===== config.mk =====
export PLATFORM = asap7
export DESIGN_NAME = mant_mult_seq
export DESIGN_NICKNAME = d
export VERILOG_FILES = /design/src/rtl/mant_mult_seq.sv
export SDC_FILE = /design/constraint.sdc
export NUM_CORES = 1
export LEC_CHECK = 0
export BUFFER_PORTS_ARGS = -buffer_cell BUFx2_ASAP7_75t_R
export CAP_MARGIN = 5
export CORE_ASPECT_RATIO = 1.2
export CORE_MARGIN = 0.5
export CORE_UTILIZATION = 52
export CORNER = TC
export CTS_CLUSTER_DIAMETER = 8
export CTS_CLUSTER_SIZE = 16
export DETAILED_ROUTE_END_ITERATION = 12
export MAX_ROUTING_LAYER = M5
export PLACE_DENSITY_LB_ADDON = 0.12
export SYNTH_ARGS = -nofsm -noshare
export SYNTH_HDL_FRONTEND = slang
export SYNTH_SLANG_ARGS = --single-unit

===== constraint.sdc =====
# times in ps, capacitances in fF
create_clock -name clk -period 390 [get_ports clk]
set_input_delay 58.5 -clock clk [delete_from_list [all_inputs] [get_ports clk]]
set_output_delay 58.5 -clock clk [all_outputs]
set_load 2 [all_outputs]

===== src/rtl/mant_mult_seq.sv =====
// Sequential radix-2 shift-add significand multiplier with exponent sum and sign.
// Accepts one operand pair, spends sig_width+1 cycles multiplying, then holds the result until taken.
module mant_mult_seq #(
    parameter int sig_width = 23,
    parameter int ex_width  = 8
) (
    input  logic                     clk,
    input  logic                     rst,
    input  logic                     in_valid,
    output logic                     in_ready,
    input  logic [sig_width-1:0]     mant_a,
    input  logic [sig_width-1:0]     mant_b,
    input  logic [ex_width-1:0]      exp_a,
    input  logic [ex_width-1:0]      exp_b,
    input  logic                     sign_a,
    input  logic                     sign_b,
    output logic                     out_valid,
    input  logic                     out_ready,
    output logic [2*sig_width+1:0]   mant_mult,
    output logic [ex_width+1:0]      exp_sub,
    output logic                     sign_out
);

    localparam int P_W   = 2*sig_width + 3;
    localparam int CNT_W = $clog2(sig_width + 1);
    localparam int BIAS  = 2**(ex_width-1) - 1;

    typedef enum logic [1:0] {
        IDLE = 2'd0,
        MULT = 2'd1,
        DONE = 2'd2
    } state_t;

    state_t               state_q, state_d;
    logic [P_W-1:0]       p_q, p_step;
    logic [sig_width:0]   m_q;
    logic [CNT_W-1:0]     count_q;
    logic [sig_width+1:0] acc_hi;
    logic [ex_width+1:0]  exp_sum;
    logic                 accept;

    assign accept    = in_valid & in_ready;
    assign mant_mult = p_q[2*sig_width+1:0];

    // Operands zero-extended by two bits so the biased sum can never wrap.
    assign exp_sum = {2'b00, exp_a} + {2'b00, exp_b} - (ex_width+2)'(BIAS);

    always_ff @(posedge clk) begin
        if (rst) begin
            state_q   <= IDLE;
            in_ready  <= 1'b0;
            out_valid <= 1'b0;
        end else begin
            // NOTE: sequential state uses non-blocking assignments so every register samples pre-edge values.
            state_q   <= state_d;
            in_ready  <= (state_d == IDLE);
            out_valid <= (state_d == DONE);
        end
    end

    always_comb begin
        // NOTE: default assigned first so no path leaves state_d unassigned and infers a latch.
        state_d = state_q;
        case (state_q)
            IDLE:    if (accept) state_d = MULT;
            MULT:    if (count_q == '0) state_d = DONE;
            DONE:    if (out_ready) state_d = IDLE;
            default: state_d = IDLE;
        endcase
    end

    // One shift-add step: conditionally add M into the upper half, then shift the whole accumulator.
    always_comb begin
        acc_hi = p_q[P_W-1:sig_width+1];
        if (p_q[0]) begin
            acc_hi = acc_hi + {1'b0, m_q};
        end
        p_step = {acc_hi, p_q[sig_width:0]} >> 1;
    end

    always_ff @(posedge clk) begin
        if (rst) begin
            p_q      <= '0;
            m_q      <= '0;
            count_q  <= '0;
            exp_sub  <= '0;
            sign_out <= 1'b0;
        end else begin
            case (state_q)
                IDLE: begin
                    if (accept) begin
                        m_q      <= {1'b1, mant_a};
                        p_q      <= {{(sig_width+2){1'b0}}, 1'b1, mant_b};
                        exp_sub  <= exp_sum;
                        sign_out <= sign_a ^ sign_b;
                        count_q  <= CNT_W'(sig_width);
                    end
                end
                MULT: begin
                    p_q     <= p_step;
                    count_q <= count_q - CNT_W'(1);
                end
                default: ;
            endcase
        end
    end

endmodule


=== After elaboration in Yosys (flattened, before gate mapping) ===
Index checks and enable logic that the tools add are counted.

* Word-level logic and storage cells: 33
* Input port bits: 68
* Output and inout bits: 61
* Bits in registers: 93

* Reductions and logical operators: 6
* Mux-type cells: 9
* Bitwise operators: 2
* Add/subtract/negate cells: 4
* Eq/ne operators: 4

{| class="wikitable"
|+ Operator list
! kind !! count
|-
| 49-bit one-hot mux with 2 select lines || 1
|-
| 49-bit two-way mux || 1
|-
| 25-bit by 24-bit adder with 25-bit output || 1
|-
| 25-bit two-way mux || 1
|-
| 5-bit one-hot mux with 2 select lines || 1
|-
| 9-bit by 7-bit subtractor with 10-bit output, second input constant || 1
|-
| 8-bit by 8-bit adder with 9-bit output || 1
|-
| 2-bit two-way mux || 3
|-
| 2-bit one-hot mux with 3 select lines || 1
|-
| 5-bit zero test || 1
|-
| 5-bit two-way mux || 1
|-
| 5-bit by 1-bit subtractor with 5-bit output, second input constant || 1
|-
| 2-bit equality test, second input constant || 2
|-
| 2-bit zero test || 2
|-
| 2-bit AND reduction || 2
|-
| 2-bit by 1-bit equality test with 1-bit output, second input constant || 1
|-
| 2-bit inequality test, second input constant || 1
|-
| 2-bit nonzero test || 1
|-
| 1-bit AND || 1
|-
| 1-bit XOR || 1
|}

=== Longest topological paths before layout ===
Gate-level depths: netlist of the first run.

* Word-level depth: 4
* Depth in mapped cells: 12
* Gate-level depth less buffers: 12

=== Worst setup path before layout of the first run ===
No wires, ideal clock.

* Path kind: input -> register
* Start point: input port exp_b[0]
* End point: register exp_sub[7]
* Path buffers: 0
* Data required time: 369.9 ps
* Arrival: 377.2 ps
* Path slack: -7.4 ps
* Library setup time: 20.1 ps
* Stages on the path: 12
* Cells stage by stage: OR2x2 > FAx1 > NOR2x1 > FAx1 > INVx1 > FAx1 > NOR2x1 > OA21x2 > AO21x1 > AO22x1 > XOR2x2 > OA211x2

* Cells in the longest elaborated chain, start to end: 2

{| class="wikitable"
|+ RTL lines
! item !! line !! source
|-
| from (decl) || 14 || <nowiki>input logic [ex_width-1:0] exp_b,</nowiki>
|-
| 8-bit by 8-bit adder with 9-bit output || 46 || <nowiki>assign exp_sum = {2'b00, exp_a} + {2'b00, exp_b} - (ex_width+2)'(BIAS);</nowiki>
|-
| 9-bit by 7-bit subtractor with 10-bit output || 46 ||
|-
| to (signal assigned) || 94 || <nowiki>exp_sub <= exp_sum;</nowiki>
|-
| to (decl) || 20 || <nowiki>output logic [ex_width+1:0] exp_sub,</nowiki>
|}

Every way passes these cells.
A chain may end at the register's enable or synchronous reset.

=== Worst setup path after layout of the first run ===
* Start point: register p_q[24]
* End point: register p_q[47]

* Cells in the longest elaborated chain, start to end: 3

{| class="wikitable"
|+ RTL lines
! item !! line !! source
|-
| from (decl) || 35 || <nowiki>logic [P_W-1:0] p_q, p_step;</nowiki>
|-
| from (signal assigned) || 93 || <nowiki>p_q <= {{(sig_width+2){1'b0}}, 1'b1, mant_b};</nowiki>
|-
| from (signal assigned) || 100 || <nowiki>p_q <= p_step;</nowiki>
|-
| 25-bit by 24-bit adder with 25-bit output || 76 || <nowiki>acc_hi = acc_hi + {1'b0, m_q};</nowiki>
|-
| 25-bit two-way mux || 75 || <nowiki>if (p_q[0]) begin</nowiki>
|-
| 49-bit one-hot mux with 2 select lines || 89 || <nowiki>case (state_q)</nowiki>
|}

Every way passes these cells.

==> out/qor.yml, run 1 <==
worst_setup_path:
  cp-end-kind: "flip-flop"
  worstPathRequired_ps: 444
  startpoint_type: "flip-flop"
  crit_fanout: 3
  crit_type: "reg2reg"
  crit_arrival_ps: 434
detailed_routing:
  wire_per_inst_um: 1.97
  routed-wl-m4_um: 125
  via_count: 6849
  drtIter0Drc: 151
  wl_m2_um: 727
  ant_nets: 0
  drc: 0
  drt_wl_total_um: 1890
  firstDrtPassIters: 4
  wl_m3_um: 960
  vias_per_cell: 7.16
cells_and_area:
  area_delta_synth_final_pct: 12.5
  n_antenna_cell: 0
  final_common_cell: "BUFx2"
  final_nets: 917
  final_cell_mix: "BUFx2 (128), DFFHQNx1 (91), INVx1 (76), NAND2x1 (76), OA211x2 (66)"
  layout.cells.non_filler: 957
  fin_area_sq_um: 107
  layout-drive-gt1-share_pct: 48.3
cts:
  cts_tree: "done"
  root_buffer: "BUFx4"
  cts_buffers: 9
  clock_latency_ps: 66
  clk_pin_slew_ps: 31
  htree_levels: 3
  numClockSinks: 91
  clock_path_buffers: 2
timing:
  relSlewSlack_pct: 49.9
  fmax_ghz: 2.64
  max_slew.worst_pin.slew_ps: 160
  finalSetupTns_ps: 0
  fin_skew_ps: 4.93
  report.final.slew_viol_count: 0
  setup_viol: 0
  layout_min_cycle_time_ps: 380
  whs_ps: 19.5
  hold_viol: 0
  layout_worst_path_cycle_share_pct: 97.3
synth:
  synth_fp_nets: 811
  synth.avg_cell_area_sq_um: 0.129
  ys_ff_latch: 91
  ys_async_sr_fraction_pct: 0
  synthCells: 738
  syn_area_sq_um: 95.4
  ys.flop_type: "DFFHQNx1"
  ys_seq_area_share_pct: 27.8
  ys_warn_count: 1
  yosysUniqueCellTypes: 43
floorplanning:
  die_h_um: 15.8
  core_sq_um: 180
  start_util_pct: 53.1
  rows: 54
  ios: 129
  die_w_um: 13.4
  dieArea_sq_um: 212
placement:
  gp_congestion: 0.603
  port_buffers: 128
  placed_cells: 940
  hpwl_um: 1420
  place_area_sq_um: 105
hold_path:
  hp-class: "in2reg"
power:
  power.leakage_nw: 98.1
  p_total_uw: 811
  ir_drop_mv: 2.43
  pwr_density_cell_nw_per_um2: 7560
global_routing:
  grt-ovfl-total: 0
  grt_max_degree: 53
  grt_pass1_wl_um: 3080
  grt.total_usage_pct: 14.6
  grt_pass1_vias: 6670
flow_run:
  drv_cap: 0
outcome:
  status: "completed"
through the flow:
step | utilization (%) | setup slack [ps]
after floorplan | - | -3.31
after global placement | 58.5 | -16.3
final | 59.8 | 10.5
after detailed placement | 58.5 | -24.3
after CTS | 59.7 | 1.44
after global routing | 59.8 | -0.754
cell usage after synthesis (13+ instances only):
| cell type | n | area (sq um) |
|---|---|---|
| OR3x1 | 22 | 1.92 |
| OA211x2 | 66 | 7.70 |
| AO32x1 | 22 | 2.57 |
| BUFx2 | 41 | 2.99 |
| OR2x2 | 19 | 1.66 |
| AND2x2 | 46 | 4.02 |
| OR4x1 | 13 | 1.33 |
| OA21x2 | 19 | 1.94 |
| XOR2x2 | 27 | 4.33 |
| MAJx2 | 16 | 2.10 |
| NOR2x1 | 15 | 1.31 |
| XNOR2x1 | 16 | 2.80 |
| DFFHQNx1 | 91 | 26.5 |
| AOI211x1 | 25 | 4.37 |
| AO21x1 | 18 | 1.57 |
| NAND2x1 | 76 | 6.65 |
| OAI21x1 | 23 | 2.68 |
| XNOR2x2 | 24 | 3.85 |
| INVx1 | 77 | 3.37 |
sequential cells by signal, summed over array words and instances, names as in the netlist:
| name | flops |
|---|---|
| exp_sub | 10 |
| m_q | 24 |
| out_valid | 1 |
| state_q | 1 |
| p_q | 48 |
| sign_out | 1 |
| in_ready | 1 |
| count_q | 5 |
worst paths after layout:
kind	startpoint	endpoint	slack, ps	cells after the start
worst min-delay path	mant_a[7]	m_q[7]	19	2
worst max register to register	p_q[24]	p_q[47]	10	10
worst min register to register	p_q[5]	p_q[5]	61	1
worst max-delay path	p_q[24]	p_q[47]	10	10
layout make-up:
cell class,instances,area [sq um]
fill,1006,72.2
multi-input combinational,508,60.2
sequential,91,26.5
tap,108,3.15
inverter,79,3.50
clock inverter,5,0.919
timing repair buffer,155,11.7
clock buffer,11,1.33
layer usage:
metal  up-vias  part of all wire, %  global-route usage, %
M7           -                    0                      -
M6           0                    0                      -
M5           0                  3.9                   3.41
M4          81                  6.6                   2.26
M3         333                   51                   23.8
M2        3706                   39                   24.9
M1        2729                    -                      -
power breakdown:
| part | switching, mW | internal, mW |
|---|---|---|
| Combinational | 0.135 | 0.130 |
| Clock | 0.108 | 0.0714 |
| Sequential | 0.0394 | 0.327 |
| Total | 0.282 | 0.528 |
worst max-delay path, cell delays in order (launching register included):
cell and delay, ps:
DFFHQNx1 64, NOR2x1 20, FAx1 26, MAJx2 36, OA221x2 39, OR4x1 37
OA211x2 42, OAI21x1 23, MAJx2 29, MAJx2 23, AO32x2 27
cells by family after synthesis:
logic type,Yosys count,synth area share [%]
buffers and inverters,139,9.11
flip-flops,91,27.8
XOR/XNOR,67,11.5
adder cells (fa/ha/maj),21,3.27
AO/OA/AOI/OAI,203,27.2
AND/OR/NAND/NOR,217,21.1
repair_timing:
action                     CTS  global route
hold buffers                 0             0
resized for setup            0             1
setup buffers                0             1
setup endpoints to repair    0             2
Power figures use the tool's default switching activity.
==> run 2, diff against run 1 <==
--- a/config.mk
+++ b/config.mk
@@ -9,7 +9,7 @@
 export CAP_MARGIN = 5
 export CORE_ASPECT_RATIO = 1.2
 export CORE_MARGIN = 0.5
-export CORE_UTILIZATION = 52
+export CORE_UTILIZATION = 29
 export CORNER = TC
 export CTS_CLUSTER_DIAMETER = 8
 export CTS_CLUSTER_SIZE = 16
==> out/qor.yml, run 2 (same netlist as run 1, synthesis figures left out) <==
cts:
  clock_path_buffers: 2
  cts_tree: "done"
  root_buffer: "BUFx4"
  clock_latency_ps: 66
  cts_buffers: 9
  numClockSinks: 91
  clk_pin_slew_ps: 29
  htree_levels: 3
  ctsHoldBuffers: 0
hold_path:
  hp-class: "in2reg"
global_routing:
  grt_pass1_wl_um: 3400
  grt-ovfl-total: 0
  grt_pass1_vias: 6571
  grt.total_usage_pct: 9.58
  grt_max_degree: 53
timing:
  relSlewSlack_pct: 60.1
  layout_worst_path_cycle_share_pct: 96.2
  report.final.slew_viol_count: 0
  hold_viol: 0
  rsz0062_at_grt: "false"
  finalSetupTns_ps: 0
  layout_min_cycle_time_ps: 375
  fin_skew_ps: 4.55
  setup_viol: 0
  fmax_ghz: 2.67
  max_slew.worst_pin.slew_ps: 128
cells_and_area:
  final_common_cell: "BUFx2"
  top_regs: "p_q (48), m_q (24), exp_sub (10)"
  final_cell_mix: "BUFx2 (129), DFFHQNx1 (91), INVx1 (76), NAND2x1 (76), OA211x2 (66)"
  area_delta_synth_final_pct: 13.3
  largest_reg_flops: 48
  n_antenna_cell: 0
  fillerInstances: 1662
  fin_util_pct: 33.3
  top_register: "p_q"
  layout-drive-gt1-share_pct: 48.4
  final_nets: 922
worst_setup_path:
  crit_arrival_ps: 429
  cp-end-kind: "flip-flop"
  slowest_stage: "DFFHQNx1"
  slowest_delay_ps: 62
  path_cells: "INVx2 -> FAx1 -> MAJx2 -> OA221x2 -> OR4x1 -> OA211x2 -> OAI21x1 -> MAJx2 -> MAJx2 -> AO32x2"
  crit_fanout: 3
  worstPathRequired_ps: 444
  startpoint_type: "flip-flop"
  cp_common_cell: "MAJx2"
  crit_type: "reg2reg"
power:
  pwr_density_cell_nw_per_um2: 7220
  power.leakage_nw: 98.7
  ir_drop_mv: 1.95
  p_total_uw: 780
detailed_routing:
  drc: 0
  drt_wl_total_um: 2210
  drtIter0Drc: 90
  vias_per_cell: 6.84
  firstDrtPassIters: 3
  ant_nets: 0
  via_count: 6816
  wire_per_inst_um: 2.21
floorplanning:
  core_sq_um: 325
  die_h_um: 20.9
  die_w_um: 17.6
  start_util_pct: 29.4
  dieArea_sq_um: 366
  ios: 129
  rows: 73
outcome:
  status: "completed"
placement:
  gp_congestion: 0.594
  hpwl_um: 1650
  port_buffers: 128
flow_run:
  drv_cap: 0
==> run 2: metrics by stage <==
| stage | worst slack [ps] | hold WS (ps) | area [sq um] | cells |
|---|---|---|---|---|
| after global placement | -18.1 | 58.5 | 107 | 983 |
| after detailed placement | -18.1 | 58.7 | 107 | 983 |
| after CTS | 7.00 | 14.4 | 108 | 996 |
| final | 15.0 | 19.3 | 108 | 997 |
| after floorplan | -3.31 | 56.4 | 95.4 | 738 |
| after global routing | 1.70 | 11.5 | 108 | 997 |
==> run 2: path summary, 6_finish.rpt <==
path,endpoint,cells past startpoint,slack [ps],startpoint
hold / removal,m_q[4],2,19,mant_a[4]
setup / recovery,p_q[47],10,15,p_q[25]
setup reg to reg,p_q[47],10,15,p_q[25]
hold reg to reg,exp_sub[8],1,58,exp_sub[8]
==> run 2: cell type report <==
type	instances	area, sq um	share of cell area (%)
multi-input combinational	508	60.2	55.7
sequential	91	26.5	24.6
inverter	79	3.50	3.24
clock buffer	10	0.991	0.918
tap	146	4.26	3.94
timing repair buffer	160	12.4	11.4
clock inverter	3	0.219	0.202
==> run 2: worst max-delay path, delay by kind of cell (launching register included) <==
| kind | cells | cell delay, ps |
|---|---|---|
| buffers and inverters | 1 | 18 |
| adder cells (fa/ha/maj) | 4 | 114 |
| AND/OR/NAND/NOR | 1 | 37 |
| AO/OA/AOI/OAI | 4 | 131 |
| flip-flops | 1 | 62 |
==> run 2: power by group <==
| group | switching (mW) | internal (mW) |
|---|---|---|
| clock | 0.0959 | 0.0476 |
| combinational | 0.141 | 0.133 |
| sequential | 0.0360 | 0.327 |
| total | 0.272 | 0.507 |
==> run 2: repair_timing <==
item	in CTS	in global routing
setup buffers	0	1
gates resized for setup	0	1
setup endpoints to repair	0	2
==> run 2: layer usage <==
layer	GRT usage, %	wire [um]
M7	-	0
M6	-	0
M3	15.0	1080
M4	2.21	117
M5	1.99	69
M2	16.7	934
==> run 3, diff against run 2 <==
--- a/config.mk
+++ b/config.mk
@@ -7,6 +7,8 @@
 export LEC_CHECK = 0
 export BUFFER_PORTS_ARGS = -buffer_cell BUFx2_ASAP7_75t_R
 export CAP_MARGIN = 5
+export CELL_PAD_IN_SITES_DETAIL_PLACEMENT = 2
+export CELL_PAD_IN_SITES_GLOBAL_PLACEMENT = 2
 export CORE_ASPECT_RATIO = 1.2
 export CORE_MARGIN = 0.5
 export CORE_UTILIZATION = 29
==> out/qor.yml, run 3 (same netlist as run 1, synthesis figures left out) <==
global_routing:
  m2_usage_pct: 16.7
  grt_max_degree: 53
  grt.total_usage_pct: 10.2
  grt_pass1_wl_um: 3660
  grt_pass1_vias: 7165
  use_m4_pct: 1.94
  grt.busiest_layer: "M3"
  grt-ovfl-total: 0
  m3_usage_pct: 17.4
cts:
  clock_latency_ps: 68
  ctsHoldBuffers: 0
  cts_tree: "done"
  root_buffer: "BUFx4"
  clock_path_buffers: 2
  htree_levels: 3
  numClockSinks: 91
  clk_pin_slew_ps: 30
  cts_buffers: 9
timing:
  setup_viol: 0
  fmax_ghz: 2.63
  finalSetupTns_ps: 0
  rsz0062_at_grt: "false"
  relSlewSlack_pct: 59.5
  hold_viol: 0
  layout_min_cycle_time_ps: 380
  whs_ps: 18.0
  max_slew.worst_pin.slew_ps: 130
  setup_ws_ps: 9.84
  layout_worst_path_cycle_share_pct: 97.5
  report.final.slew_viol_count: 0
  fin_skew_ps: 5.25
placement:
  hpwl_um: 1810
  placed_cells: 983
  gp_congestion: 0.600
  dp_slack_ps: -20.6
  port_buffers: 128
  place_area_sq_um: 107
hold_path:
  hp-class: "in2reg"
power:
  clkPwrFrac_pct: 24.1
  power.leakage_nw: 99.9
  p_total_uw: 838
  switching_power_uw: 281
  pwr_density_cell_nw_per_um2: 7690
  p_int_uw: 557
  switching_share_pct: 33.5
  combinationalPowerShare_pct: 32.5
  power.share.sequential_pct: 43.5
  ir_drop_mv: 1.89
detailed_routing:
  firstDrtPassIters: 4
  drtIter0Drc: 149
  wire_per_inst_um: 2.37
  via_count: 6826
  vias_per_cell: 6.82
  drt_wl_total_um: 2380
  drc: 0
  ant_nets: 0
cells_and_area:
  top_register: "p_q"
  layout-drive-gt1-share_pct: 48.5
  area_delta_synth_final_pct: 14.1
  top_regs: "p_q (48), m_q (24), exp_sub (10)"
  layout.cells.non_filler: 1001
  fin_area_sq_um: 109
  final_cell_mix: "BUFx2 (130), DFFHQNx1 (91), INVx1 (77), NAND2x1 (76), OA211x2 (66)"
  largest_reg_flops: 48
  final_common_cell: "BUFx2"
  n_antenna_cell: 0
  fin_util_pct: 33.5
  final_nets: 923
worst_setup_path:
  startpoint: "p_q[25]"
  startpoint_type: "flip-flop"
  worstRegToRegCells: 10
  crit_fanout: 3
  rr_startpoint: "p_q[25]"
  worstPathRequired_ps: 445
  cp-endpoint: "p_q[47]"
  regToRegEndpoint: "p_q[47]"
  crit_arrival_ps: 435
  cp-end-kind: "flip-flop"
  crit_type: "reg2reg"
  r2r_slack_ps: 10
floorplanning:
  die_h_um: 20.9
  ios: 129
  dieArea_sq_um: 366
  core_sq_um: 325
  start_util_pct: 29.4
  rows: 73
  die_w_um: 17.6
outcome:
  status: "completed"
flow_run:
  drv_cap: 0
run 3: cell count changes in the layout (fill, tap and decap cells not counted), sizes merged:
cell,change
BUF,+6
INV,-2
run 3: worst max-delay path, stage by stage (launching register included):
cell and delay (ps):
DFFHQNx1 60, INVx1 23, FAx1 28, MAJx2 37
OA221x2 40, OR4x1 37, OA211x2 40, OAI21x1 22
MAJx2 29, MAJx2 23, AO32x2 27
run 3: worst min-delay path by stage:
stage                     startpoint          to  slack [ps]  cells after the start
after floorplan           exp_sub[8]  exp_sub[8]          56                      1
after global placement    exp_sub[8]  exp_sub[8]          59                      1
after detailed placement  exp_sub[8]  exp_sub[8]          59                      1
after global routing      mant_a[14]     m_q[14]          12                      2
final                      mant_a[3]      m_q[3]          18                      2
after CTS                 mant_a[14]     m_q[14]          14                      2
run 3: area by class of cell:
cell class	instances	area [sq um]
clock inverter	1	0.102
tap	146	4.26
fill	1854	216
inverter	79	3.48
multi-input combinational	508	60.2
clock buffer	15	2.03
timing repair buffer	161	12.3
sequential	91	26.5
run 3: repair_timing:
item	in CTS	in global routing
endpoints found under the setup margin	0	2
setup buffers	0	2
gates resized for setup	0	0
run 3: routing by layer:
layer | part of all wire (%) | wire length [um] | up-vias
M7 | 0 | 0 | -
M5 | 2.6 | 62 | 0
M2 | 41 | 965 | 3803
M4 | 4.0 | 94 | 75
M6 | 0 | 0 | 0
M1 | - | - | 2745
M3 | 53 | 1250 | 203
run 3: power groups by stage:
stage               logic (mW)  clock network (mW)  registers [mW]
CTS                      0.276               0.207           0.365
global placement         0.272                   0           0.376
detailed placement       0.274                   0           0.377
floorplan                0.229                   0           0.362
finish                   0.272               0.202           0.364
global route             0.288               0.215           0.367
